$ cat src/rtl/imem_loader_if.sv
// Byte-stream input and instruction-memory write port of the boot loader.
// master = loader side, slave = stream source / memory side.
`timescale 1ns/1ps
interface imem_loader_if;
  logic        rx_valid;
  logic [7:0]  rx_data;
  logic        rx_ready;
  logic        wr_en;
  logic [31:0] wr_addr;
  logic [31:0] wr_data;

  modport master (
    input  rx_valid,
    input  rx_data,
    output rx_ready,
    output wr_en,
    output wr_addr,
    output wr_data
  );

  modport slave (
    output rx_valid,
    output rx_data,
    input  rx_ready,
    input  wr_en,
    input  wr_addr,
    input  wr_data
  );
endinterface

$ cat src/rtl/imem_loader.sv
// Boot-time instruction-memory loader: receives a length/data/checksum byte frame,
// writes little-endian words and releases the core only after a verified image.
`timescale 1ns/1ps
module imem_loader #(
  parameter int unsigned DEPTH_WORDS = 256,
  parameter logic [31:0] BASE_ADDR   = 32'h0000_0000
) (
  input  logic          clk,
  input  logic          reset,
  input  logic          start,
  imem_loader_if.master bus,
  output logic          core_reset,
  output logic          busy,
  output logic          done,
  output logic          error
);

  localparam int unsigned IDX_W = $clog2(DEPTH_WORDS + 1);

  typedef enum logic [2:0] {
    S_IDLE,
    S_LEN,
    S_DATA,
    S_CSUM,
    S_DONE,
    S_ERR
  } state_t;

  state_t           state_q, state_d;
  logic [1:0]       byte_cnt_q, byte_cnt_d;
  logic [IDX_W-1:0] word_idx_q, word_idx_d;
  logic [31:0]      len_q, len_d;
  logic [7:0]       csum_q, csum_d;
  logic [31:0]      word_q, word_d;
  logic             rx_ready_q, rx_ready_d;
  logic             wr_en_q, wr_en_d;
  logic [31:0]      wr_addr_q, wr_addr_d;
  logic [31:0]      wr_data_q, wr_data_d;
  logic             core_reset_q, core_reset_d;
  logic             busy_q, busy_d;
  logic             done_q, done_d;
  logic             error_q, error_d;

  logic             accept;
  logic [31:0]      len_ins;
  logic [31:0]      word_ins;
  logic             last_word;
  logic             in_load;

  // Next-state, datapath and registered-output decode
  always_comb begin
    state_d      = state_q;
    byte_cnt_d   = byte_cnt_q;
    word_idx_d   = word_idx_q;
    len_d        = len_q;
    csum_d       = csum_q;
    word_d       = word_q;
    wr_en_d      = 1'b0;
    wr_addr_d    = wr_addr_q;
    wr_data_d    = wr_data_q;

    accept       = bus.rx_valid && rx_ready_q;
    len_ins      = len_q;
    len_ins[{byte_cnt_q, 3'b000} +: 8]  = bus.rx_data;
    word_ins     = word_q;
    word_ins[{byte_cnt_q, 3'b000} +: 8] = bus.rx_data;
    last_word    = (32'(word_idx_q) + 32'd1) == len_q;

    case (state_q)
      S_IDLE, S_DONE, S_ERR: begin
        if (start) begin
          state_d    = S_LEN;
          byte_cnt_d = 2'd0;
          word_idx_d = '0;
          len_d      = 32'd0;
          csum_d     = 8'd0;
          word_d     = 32'd0;
        end
      end

      S_LEN: begin
        if (accept) begin
          len_d      = len_ins;
          byte_cnt_d = byte_cnt_q + 2'd1;
          if (byte_cnt_q == 2'd3) begin
            if (len_ins > 32'(DEPTH_WORDS)) begin
              state_d = S_ERR;
            end else if (len_ins == 32'd0) begin
              state_d = S_CSUM;
            end else begin
              state_d = S_DATA;
            end
          end
        end
      end

      S_DATA: begin
        if (accept) begin
          word_d     = word_ins;
          csum_d     = csum_q ^ bus.rx_data;
          byte_cnt_d = byte_cnt_q + 2'd1;
          // Fourth lane completes the word: write it and advance the index
          if (byte_cnt_q == 2'd3) begin
            wr_en_d    = 1'b1;
            wr_addr_d  = BASE_ADDR + 32'({word_idx_q, 2'b00});
            wr_data_d  = word_ins;
            word_idx_d = word_idx_q + IDX_W'(1);
            if (last_word) begin
              state_d = S_CSUM;
            end
          end
        end
      end

      S_CSUM: begin
        if (accept) begin
          state_d = (bus.rx_data == csum_q) ? S_DONE : S_ERR;
        end
      end

      default: state_d = S_IDLE;
    endcase

    // Status outputs are registered views of the state being entered
    in_load      = (state_d == S_LEN) || (state_d == S_DATA) || (state_d == S_CSUM);
    rx_ready_d   = in_load;
    busy_d       = in_load;
    done_d       = (state_d == S_DONE);
    error_d      = (state_d == S_ERR);
    core_reset_d = (state_d != S_DONE);
  end

  // State and datapath registers
  always_ff @(posedge clk) begin
    if (reset) begin
      state_q      <= S_IDLE;
      byte_cnt_q   <= 2'd0;
      word_idx_q   <= '0;
      len_q        <= 32'd0;
      csum_q       <= 8'd0;
      word_q       <= 32'd0;
      rx_ready_q   <= 1'b0;
      wr_en_q      <= 1'b0;
      wr_addr_q    <= BASE_ADDR;
      wr_data_q    <= 32'd0;
      core_reset_q <= 1'b1;
      busy_q       <= 1'b0;
      done_q       <= 1'b0;
      error_q      <= 1'b0;
    end else begin
      state_q      <= state_d;
      byte_cnt_q   <= byte_cnt_d;
      word_idx_q   <= word_idx_d;
      len_q        <= len_d;
      csum_q       <= csum_d;
      word_q       <= word_d;
      rx_ready_q   <= rx_ready_d;
      wr_en_q      <= wr_en_d;
      wr_addr_q    <= wr_addr_d;
      wr_data_q    <= wr_data_d;
      core_reset_q <= core_reset_d;
      busy_q       <= busy_d;
      done_q       <= done_d;
      error_q      <= error_d;
    end
  end

  assign bus.rx_ready = rx_ready_q;
  assign bus.wr_en    = wr_en_q;
  assign bus.wr_addr  = wr_addr_q;
  assign bus.wr_data  = wr_data_q;
  assign core_reset   = core_reset_q;
  assign busy         = busy_q;
  assign done         = done_q;
  assign error        = error_q;

endmodule
$ cat src/flat_wrapper.sv
// flat-port wrapper written by rule: the top's interface ports become plain ports
module imem_loader_flat 
#(
  parameter int unsigned DEPTH_WORDS = 256,
  parameter logic [31:0] BASE_ADDR   = 32'h0000_0000
)
  (clk, reset, start, core_reset, busy, done, error, bus_rx_valid, bus_rx_data, bus_rx_ready, bus_wr_en, bus_wr_addr, bus_wr_data);
  imem_loader_if bus_i ();
  input  logic clk;
  input  logic reset;
  input  logic start;
  output logic core_reset;
  output logic busy;
  output logic done;
  output logic error;
  input wire logic [$bits(bus_i.rx_valid)-1:0] bus_rx_valid;
  input wire logic [$bits(bus_i.rx_data)-1:0] bus_rx_data;
  output wire logic [$bits(bus_i.rx_ready)-1:0] bus_rx_ready;
  output wire logic [$bits(bus_i.wr_en)-1:0] bus_wr_en;
  output wire logic [$bits(bus_i.wr_addr)-1:0] bus_wr_addr;
  output wire logic [$bits(bus_i.wr_data)-1:0] bus_wr_data;
  assign bus_i.rx_valid = bus_rx_valid;
  assign bus_i.rx_data = bus_rx_data;
  assign bus_rx_ready = bus_i.rx_ready;
  assign bus_wr_en = bus_i.wr_en;
  assign bus_wr_addr = bus_i.wr_addr;
  assign bus_wr_data = bus_i.wr_data;
  imem_loader #(.DEPTH_WORDS(DEPTH_WORDS), .BASE_ADDR(BASE_ADDR)) u_core (.clk(clk), .reset(reset), .start(start), .bus(bus_i), .core_reset(core_reset), .busy(busy), .done(done), .error(error));
endmodule
$ cat config.mk
export PLATFORM = ihp-sg13g2
export DESIGN_NAME = imem_loader_flat
export DESIGN_NICKNAME = d
export VERILOG_FILES = /design/src/rtl/imem_loader_if.sv /design/src/rtl/imem_loader.sv /design/src/flat_wrapper.sv
export SDC_FILE = /design/constraint.sdc
export NUM_CORES = 1
export LEC_CHECK = 0
export BUFFER_PORTS_ARGS = -buffer_cell sg13g2_buf_4
export CAP_MARGIN = 20
export CORE_MARGIN = 22
export CORE_UTILIZATION = 53
export DETAILED_ROUTE_END_ITERATION = 12
export PLACE_DENSITY = 0.86
export SLEW_MARGIN = 5
export SYNTH_ARGS = -nofsm -noshare
export SYNTH_HDL_FRONTEND = slang
export SYNTH_SLANG_ARGS = --single-unit
export TNS_END_PERCENT = 1
$ cat constraint.sdc
create_clock -name clk -period 2.05 [get_ports clk]
set_clock_uncertainty 0.1 [all_clocks]
set_input_delay 0.205 -clock clk [delete_from_list [all_inputs] [get_ports clk]]
set_output_delay 0.205 -clock clk [all_outputs]
set_load 0.01 [all_outputs]
After elaboration in Yosys (flattened, before gate mapping) --
Cells that the tools add are included.
Storage, ports and cells: bits in writable memories 0, latch bits 0, memories kept 0, bits of input ports 12, memory bits (read-only) 0, output and inout bits 70, flip-flop bits (word level) 132, logic and storage cells 87
Cells by class: eq/ne operators 19, add/subtract/negate cells 4, reduce and logical (&&, ||, !) cells 16, muxes and demuxes 29, bitwise logic cells 3, multipliers 0, $lt $le $gt $ge 1, shift operators 2, divide/modulo/power cells 0
Operators with widths (count):
- 32-bit one-hot mux with 2 select lines | 2
- 32-bit 2-to-1 mux | 3
- 32-bit bitwise mux | 2
- 32-bit equality test | 1
- 32-bit by 9-bit > comparator with 1-bit output, second input constant | 1
- 32-bit zero test | 1
- 8-bit by 7-bit variable shift with 32-bit output, first input constant | 1
- 8-bit by 7-bit variable part select with 32-bit output | 1
- 9-bit 2-to-1 mux | 3
- 3-bit 2-to-1 mux | 8
- 9-bit one-hot mux with 2 select lines | 1
- 8-bit 2-to-1 mux | 2
- 8-bit one-hot mux with 2 select lines | 1
- 3-bit by 2-bit equality test with 1-bit output, second input constant | 4
- 3-bit equality test, second input constant | 4
- 3-bit one-hot mux with 4 select lines | 1
- 3-bit AND reduction | 4
- 9-bit by 1-bit adder with 10-bit output, second input constant | 1
- 9-bit by 1-bit adder with 9-bit output, second input constant | 1
- 8-bit equality test | 1
- 2-bit by 1-bit != test with 1-bit output, second input constant | 4
- 8-bit XOR | 1
- 5-bit negation with 7-bit output | 1
- 3-bit by 1-bit equality test with 1-bit output, second input constant | 2
- other kinds (15) | 23

Depth between registers and ports, before layout --
Gate-level depths: netlist of the first run.
word-level depth 12, gate-level depth with buffers 11, depth with buffers taken out 7

Least setup slack after synthesis of the first run --
OpenSTA, ideal clock, no wires.
kind register to register, from register u_core.word_idx_q[3], to register u_core.done_q, in the netlist u_core.done, setup time 0.116 ns, data required time 1.834 ns, period minus slack after synthesis 1.496 ns, data arrival time 1.280 ns, slack 0.554 ns, cell stages (with the launch flop) 11, path buffers 3, cell sequence dfrbpq_1 buf_8 and4_1 buf_4 and3_2 mux2_1 or2_1 nand4_1 and4_1 buf_8 and2_1
On the way: cells in the longest elaborated chain, start to end 7
RTL lines:
- start: declaration | line imem_loader.sv:31 | logic [IDX_W-1:0] word_idx_q, word_idx_d;
- start signal: assignment | line imem_loader.sv:153 | word_idx_q <= word_idx_d;
- 9-bit by 1-bit adder with 10-bit output | line imem_loader.sv:67 | last_word = (32'(word_idx_q) + 32'd1) == len_q;
- 32-bit equality test | line imem_loader.sv:67
- 3-bit 2-to-1 mux | line imem_loader.sv:108 | if (last_word) begin
- 3-bit 2-to-1 mux | line imem_loader.sv:103 | if (byte_cnt_q == 2'd3) begin
- 3-bit 2-to-1 mux | line imem_loader.sv:98 | if (accept) begin
- 3-bit one-hot mux with 4 select lines | line imem_loader.sv:69 | case (state_q)
- 3-bit equality test | line imem_loader.sv:128 | done_d = (state_d == S_DONE);
- end signal: assignment | line imem_loader.sv:163 | done_q <= done_d;
- end: declaration | line imem_loader.sv:41 | logic done_q, done_d;
Every way passes these cells. A chain may end at the register's enable or synchronous reset.

Worst setup path after layout of the first run --
from register u_core.byte_cnt_q[1], to register u_core.rx_ready_q, in the netlist u_core.bus.rx_ready
On the way: cells in the longest elaborated chain, start to end 12, elaborated cells between the ends (all ways) 19, classes of those cells add/sub: 1; order compare: 1; eq/ne: 4; shift: 2; mux: 8; reduce/logical: 3
RTL lines:
- start: declaration | line imem_loader.sv:30 | logic [1:0] byte_cnt_q, byte_cnt_d;
- start signal: assignment | line imem_loader.sv:152 | byte_cnt_q <= byte_cnt_d;
- branches (longest 8 deep; another with 32-bit by 9-bit > comparator with 1-bit output)
- 3-bit one-hot mux with 4 select lines * | line imem_loader.sv:69
- 3-bit by 1-bit equality test with 1-bit output / 3-bit by 2-bit equality test with 1-bit output (equally long branches) | line imem_loader.sv:125 | in_load = (state_d == S_LEN) || (state_d == S_DATA) || (state_d == S_CSUM);
- 1-bit logical OR | line imem_loader.sv:125
- 1-bit logical OR * | line imem_loader.sv:125
- end signal: assignment | line imem_loader.sv:157 | rx_ready_q <= rx_ready_d;
- end: declaration | line imem_loader.sv:35 | logic rx_ready_q, rx_ready_d;
Every way passes the cells marked *.

==> results of run 1 <==
-- Yosys cell counts --
cell / instances / area, sq um
nor2_1: 149 / 1080
dfrbpq_1: 124 / 6070
buf_1: 72 / 523
a22oi_1: 67 / 727
nand2_1: 50 / 363
a21oi_1: 44 / 399
o21ai_1: 39 / 354
nor3_1: 29 / 263
mux2_1: 25 / 454
buf_2: 17 / 154
nor2b_1: 17 / 154
and2_1: 16 / 145
nor4_1: 14 / 152
xnor2_1: 10 / 145
buf_8: 9 / 212
nand4_1: 9 / 98.0
inv_1: 7 / 38.1
nand2b_1: 7 / 63.5
nand3_1: 6 / 54.4
and4_1: 5 / 72.6
nand3b_1: 5 / 63.5
or2_1: 4 / 36.3
buf_4: 3 / 43.5
nor2b_2: 3 / 38.1
or4_1: 3 / 43.5
xor2_1: 3 / 43.5
a21o_1: 2 / 25.4
a221oi_1: 2 / 29.0
nand2b_2: 2 / 29.0
or3_1: 2 / 25.4
a21oi_2: 1 / 14.5
and3_1: 1 / 12.7
and3_2: 1 / 12.7
buf_16: 1 / 45.4
inv_2: 1 / 7.26
nand2_2: 1 / 10.9
nor3_2: 1 / 16.3
nor4_2: 1 / 21.8
tiehi: 1 / 7.26
tielo: 1 / 7.26
-- how the worst max path moves through the flow --
stage	start	to	slack (ps)
2_1_floorplan	u_core.word_idx_q[3]$_SDFFE_PP0P_	u_core.done$_SDFF_PP0_	550
3_3_place_gp	u_core.byte_cnt_q[1]$_SDFFE_PP0P_	u_core.done$_SDFF_PP0_	390
5_1_grt	u_core.byte_cnt_q[1]$_SDFFE_PP0P_	u_core.bus.rx_ready$_SDFF_PP0_	40
3_5_place_dp	u_core.byte_cnt_q[0]$_SDFFE_PP0P_	u_core.done$_SDFF_PP0_	350
4_1_cts	u_core.byte_cnt_q[0]$_SDFFE_PP0P_	u_core.bus.rx_ready$_SDFF_PP0_	290
6_report	u_core.byte_cnt_q[1]$_SDFFE_PP0P_	u_core.bus.rx_ready$_SDFF_PP0_	250
-- cells by family after synthesis --
group	synth area share, %
muxes	3.76
AOI/OAI and AO/OA	12.8
buffers and inverters	8.48
DFF	50.4
xor gates and xnor gates	1.56
other	0.120
and+or+nand+nor	22.9
-- repair_timing --
item / CTS / global route
hold endpoints to repair: 6 / 1
setup buffers: 0 / 0
hold buffers: 2 / 1
-- critical path, cell delays in order, from the launching register on --
cell and delay, ps:
dfrbpq_1 210, buf_1 150, nor2_1 320, nand4_1 220, o21ai_1 110, xor2_1 100, o21ai_1 110, and4_1 230
a21oi_1 100
-- layer usage --
layer   vias to the layer above  share of wire, %  GRT usage [%]
Metal1                     2955                 -              -
Metal2                     2738                53           24.0
Metal3                      241                42           13.2
Metal4                        4               5.1         0.0349
Metal5                        -             0.082              0
-- sequential cells by signal, indices dropped and copies added, names as in the netlist --
signal / cells
u_core.bus.rx_ready: 1
u_core.bus.wr_addr: 9
u_core.bus.wr_data: 32
u_core.bus.wr_en: 1
u_core.byte_cnt_q: 2
u_core.core_reset: 1
u_core.csum_q: 8
u_core.done: 1
u_core.error: 1
u_core.len_q: 32
u_core.state_q: 3
u_core.word_idx_q: 9
u_core.word_q: 24
-- cell type report --
| type | count | area (sq um) |
|---|---|---|
| Inverter | 8 | 45.4 |
| Tie cell | 147 | 1070 |
| Sequential cell | 124 | 6070 |
| Clock buffer | 49 | 1500 |
| Timing Repair Buffer | 124 | 1350 |
| Multi-Input combinational cell | 519 | 4950 |
| Fill cell | 1005 | 7200 |
| Clock inverter | 4 | 21.8 |
-- stage by stage --
step | power (uW) | hold WS, ps | setup slack, ps | area [sq um]
after detailed placement | 3550 | 196 | 347 | 13400
final | 6780 | 61.0 | 255 | 15000
after global routing | 6960 | 15.8 | 41.5 | 15000
after global placement | 3540 | 192 | 387 | 13400
after CTS | 6780 | 25.4 | 287 | 15000
after floorplan | 3500 | 182 | 554 | 13100
-- power by group through the flow --
stage                     Clock [uW]  Combinational (uW)  Sequential (uW)
after floorplan                    0                 186             3320
after detailed placement           0                 224             3320
after global routing            3400                 269             3300
final                           3240                 243             3300
after CTS                       3250                 229             3300
after global placement             0                 220             3320
==> metrics, run 1 <==
GP Congestion 0.532; VDD IR max 8.26 mV; failing checks fanout limit; Reg-to-Reg Start u_core.byte_cnt_q[1]$_SDFFE_PP0P_; hold_sp start; mapped cell area 12100 sq um; Die X 195 microns; Post-Syn Instances 755; Die H 195 microns; Netlist cell types 40; first-pass GRT wire length 39.9 mm; First-pass DRT Iterations 4; clock tree from TritonCTS done; switching part of the total 16.3%; f_max 557 MHz; Worst R2R Setup Slack 250 ps; max-fanout violation count 1; # H-tree levels 5; initial antenna violation count 0; post-route non-filler standard cell count 975; Core ar. 22200 sq um; clock network power share 47.8%; area grow syn2layout 24.5%; wire length on Metal3 10.6 mm; pwr dens 451 nW/um^2; CP Launch Type flip-flop; Avg WL per Cell 26.2 microns; most common cell after layout, fill and taps aside nor2_1; root buf cell buf_8; PortBufs 58; synthesized flop and latch total 124; IO Pins 82; Setup CP Type reg -> reg; Well-Tap Cells 0; vias in the first global route 5750; diodes inserted 0; Internal Power 5670 uW; largest net degree at the start of global routing 17; final setup vio count 0; Total GRT Usage 9.00%; Finished Core Util 67.6%; Ys Warns 1; Final Cycle Share 87.6%; Max Root-Sink Buffers 3; drt drc 0; Final Max Slew Viols 0; Starting Density 54.3%; max-cap viol count 0; Hold Path End u_core.len_q[8]$_SDFFE_PP0P_; TritonCTS Buffers 49; commonest cells after routing, fill and taps aside nor2_1, dfrbpq_1, tiehi, a22oi_1, buf_1; post-layout net count 985; DIE AREA 38000 sq um; placed cells 919; Metal4 WL 1.31 mm; DR iter-0 viols 494; share of cells above drive strength 1 12.3%; Detailed Route WL 25.5 mm; Final Hold Fails 0; via count 5938; Worst Tran Pin Value 565 ps; Seq pwr share 48.6%; fin crit period 1800 ps; Crit Path Max Fanout 7; status finished with violations; Metal2 Routed Length 13.6 mm; setup tns final 0 ps; sequential-to-total area share from yosys stat 50.4%; Worst Hold Depth 4; Worst-Skew Late Latency 380 ps; NetSw 1110 uW; RR Endpoint u_core.bus.rx_ready$_SDFF_PP0_; Comb pwr share 3.6%; Worst setup EP type flip-flop; post-detail-place hpwl 17.9 mm; RSZ-0062 raised after global routing false; Leakage 0.561 uW; mean post-synth cell area 16.0 sq um; Arrival @ worst endpoint 1930 ps; Hold WC Path Type in -> reg; vias per cell 6.09; CTS Sinks 124; Slew headroom 77.5%; Post-CTS Resized 0; grt ovf 0; Reg clk slew, reported paths 20 ps; # rows 39; FF-to-FF path depth 8; Worst Path Required 2180 ps; Final ANT Viol Nets 0
(Power assumes the default switching activity.)
==> inputs of run 2 (changes only) <==
Clock period 2.05 ns to 1.81 ns, I/O delays scaled along.
==> metrics, run 2 (synthesis gave the netlist of run 1 again) <==
Final Hold Fails 0; GP Congestion 0.533; failing checks fanout limit; Leakage 0.549 uW; Final ANT Viol Nets 0; vias per cell 5.99; grt ovf 0; via count 5907; first-pass GRT wire length 39.0 mm; Avg WL per Cell 25.2 microns; Worst Tran Pin Value 509 ps; Detailed Route WL 24.8 mm; # rows 39; clock tree from TritonCTS done; Well-Tap Cells 0; First-pass DRT Iterations 5; Metal4 Usage GRT 0.128%; PortBufs 58; area grow syn2layout 25.4%; Max Root-Sink Buffers 3; Crit Path Max Fanout 8; Final Max Slew Viols 0; Total GRT Usage 8.69%; Die X 195 microns; Slew headroom 79.7%; Die H 195 microns; DR iter-0 viols 323; TritonCTS Buffers 49; Starting Density 54.3%; vias in the first global route 5843; Worst setup EP type flip-flop; status finished with violations; drt drc 0; Final Cycle Share 92.1%; # H-tree levels 5; Arrival @ worst endpoint 1810 ps; GR Util Metal2 22.2%; gr busiest metal Metal2; setup tns final 0 ps; post-layout net count 996; CP Launch Type flip-flop; root buf cell buf_8; Worst Path Required 1950 ps; Hold WC Path Type in -> reg; initial antenna violation count 0; commonest cells after routing, fill and taps aside nor2_1, dfrbpq_1, tiehi, buf_1, a22oi_1; GR Util Metal3 13.4%; placed cells 929; share of cells above drive strength 1 12.5%; Setup CP Type reg -> reg; RSZ-0062 raised after global routing false; max-fanout violation count 1; f_max 600 MHz; Worst-Skew Late Latency 380 ps; post-detail-place hpwl 17.8 mm; CTS Sinks 124; Core ar. 22200 sq um; most common cell after layout, fill and taps aside nor2_1; pwr dens 508 nW/um^2; fin crit period 1670 ps; largest net degree at the start of global routing 17; VDD IR max 4.94 mV; final setup vio count 0; max-cap viol count 0; IO Pins 82; diodes inserted 0; DIE AREA 38000 sq um; post-route non-filler standard cell count 986; Reg clk slew, reported paths 30 ps
## run 2: layout make-up
cell class	instances	area, sq um
clock buffers	49	1500
clock inverters	4	21.8
fillers	1020	7090
inverters	8	45.4
multi-input cells	519	4960
flip-flops and latches	124	6070
tie cells	147	1070
repair buffers	135	1460
## run 2: metrics by stage
stage | power [uW] | instance area (sq um) | setup WS (ps) | hold WS, ps | util (%)
after CTS | 7680 | 15100 | 158 | 27.1 | 68.0
final | 7680 | 15100 | 142 | 47.4 | 68.1
after detailed placement | 4020 | 13500 | 176 | 193 | 60.9
after global placement | 4010 | 13500 | 203 | 191 | 60.9
after global routing | 7870 | 15100 | 0.332 | 52.8 | 68.1
after floorplan | 3970 | 13100 | 314 | 182 | -
## run 2: layer usage
layer | vias up | wire length, microns
Metal5 | - | 24
Metal4 | 5 | 939
Metal3 | 176 | 10700
Metal2 | 2750 | 13200
Metal1 | 2976 | -
## run 2: path summary, 6_finish.rpt
kind	slack [ps]	end	startpoint	cells after the start
max	140	u_core.len_q[21]$_SDFFE_PP0P_	u_core.state_q[1]$_SDFF_PP0_	8
min	50	u_core.word_q[7]$_SDFFE_PP0P_	bus_rx_data[7]	4
max reg2reg	140	u_core.len_q[21]$_SDFFE_PP0P_	u_core.state_q[1]$_SDFF_PP0_	8
min reg2reg	200	u_core.bus.wr_data[30]$_SDFFE_PP0P_	u_core.bus.wr_data[30]$_SDFFE_PP0P_	2
## run 2: timing repair
item	4_1_cts	5_1_grt
setup buffers	0	0
hold buffers	4	0
endpoints found under the setup margin	0	8
endpoints found under the hold margin	8	0
resized for setup	0	4
## run 2: critical path: stages, from the launching register on
cell and delay [ps]:
dfrbpq_1 180, buf_1 150, a21oi_1 210, nand2_1 140
o21ai_1 180, buf_2 200, and2_1 180, a22oi_1 110
nor2_1 80
## run 2: report_power, final
part | switching [uW] | internal (uW)
Sequential | 8.90 | 3720
Clock | 1050 | 2620
Combinational | 200 | 80.0
Total | 1260 | 6430
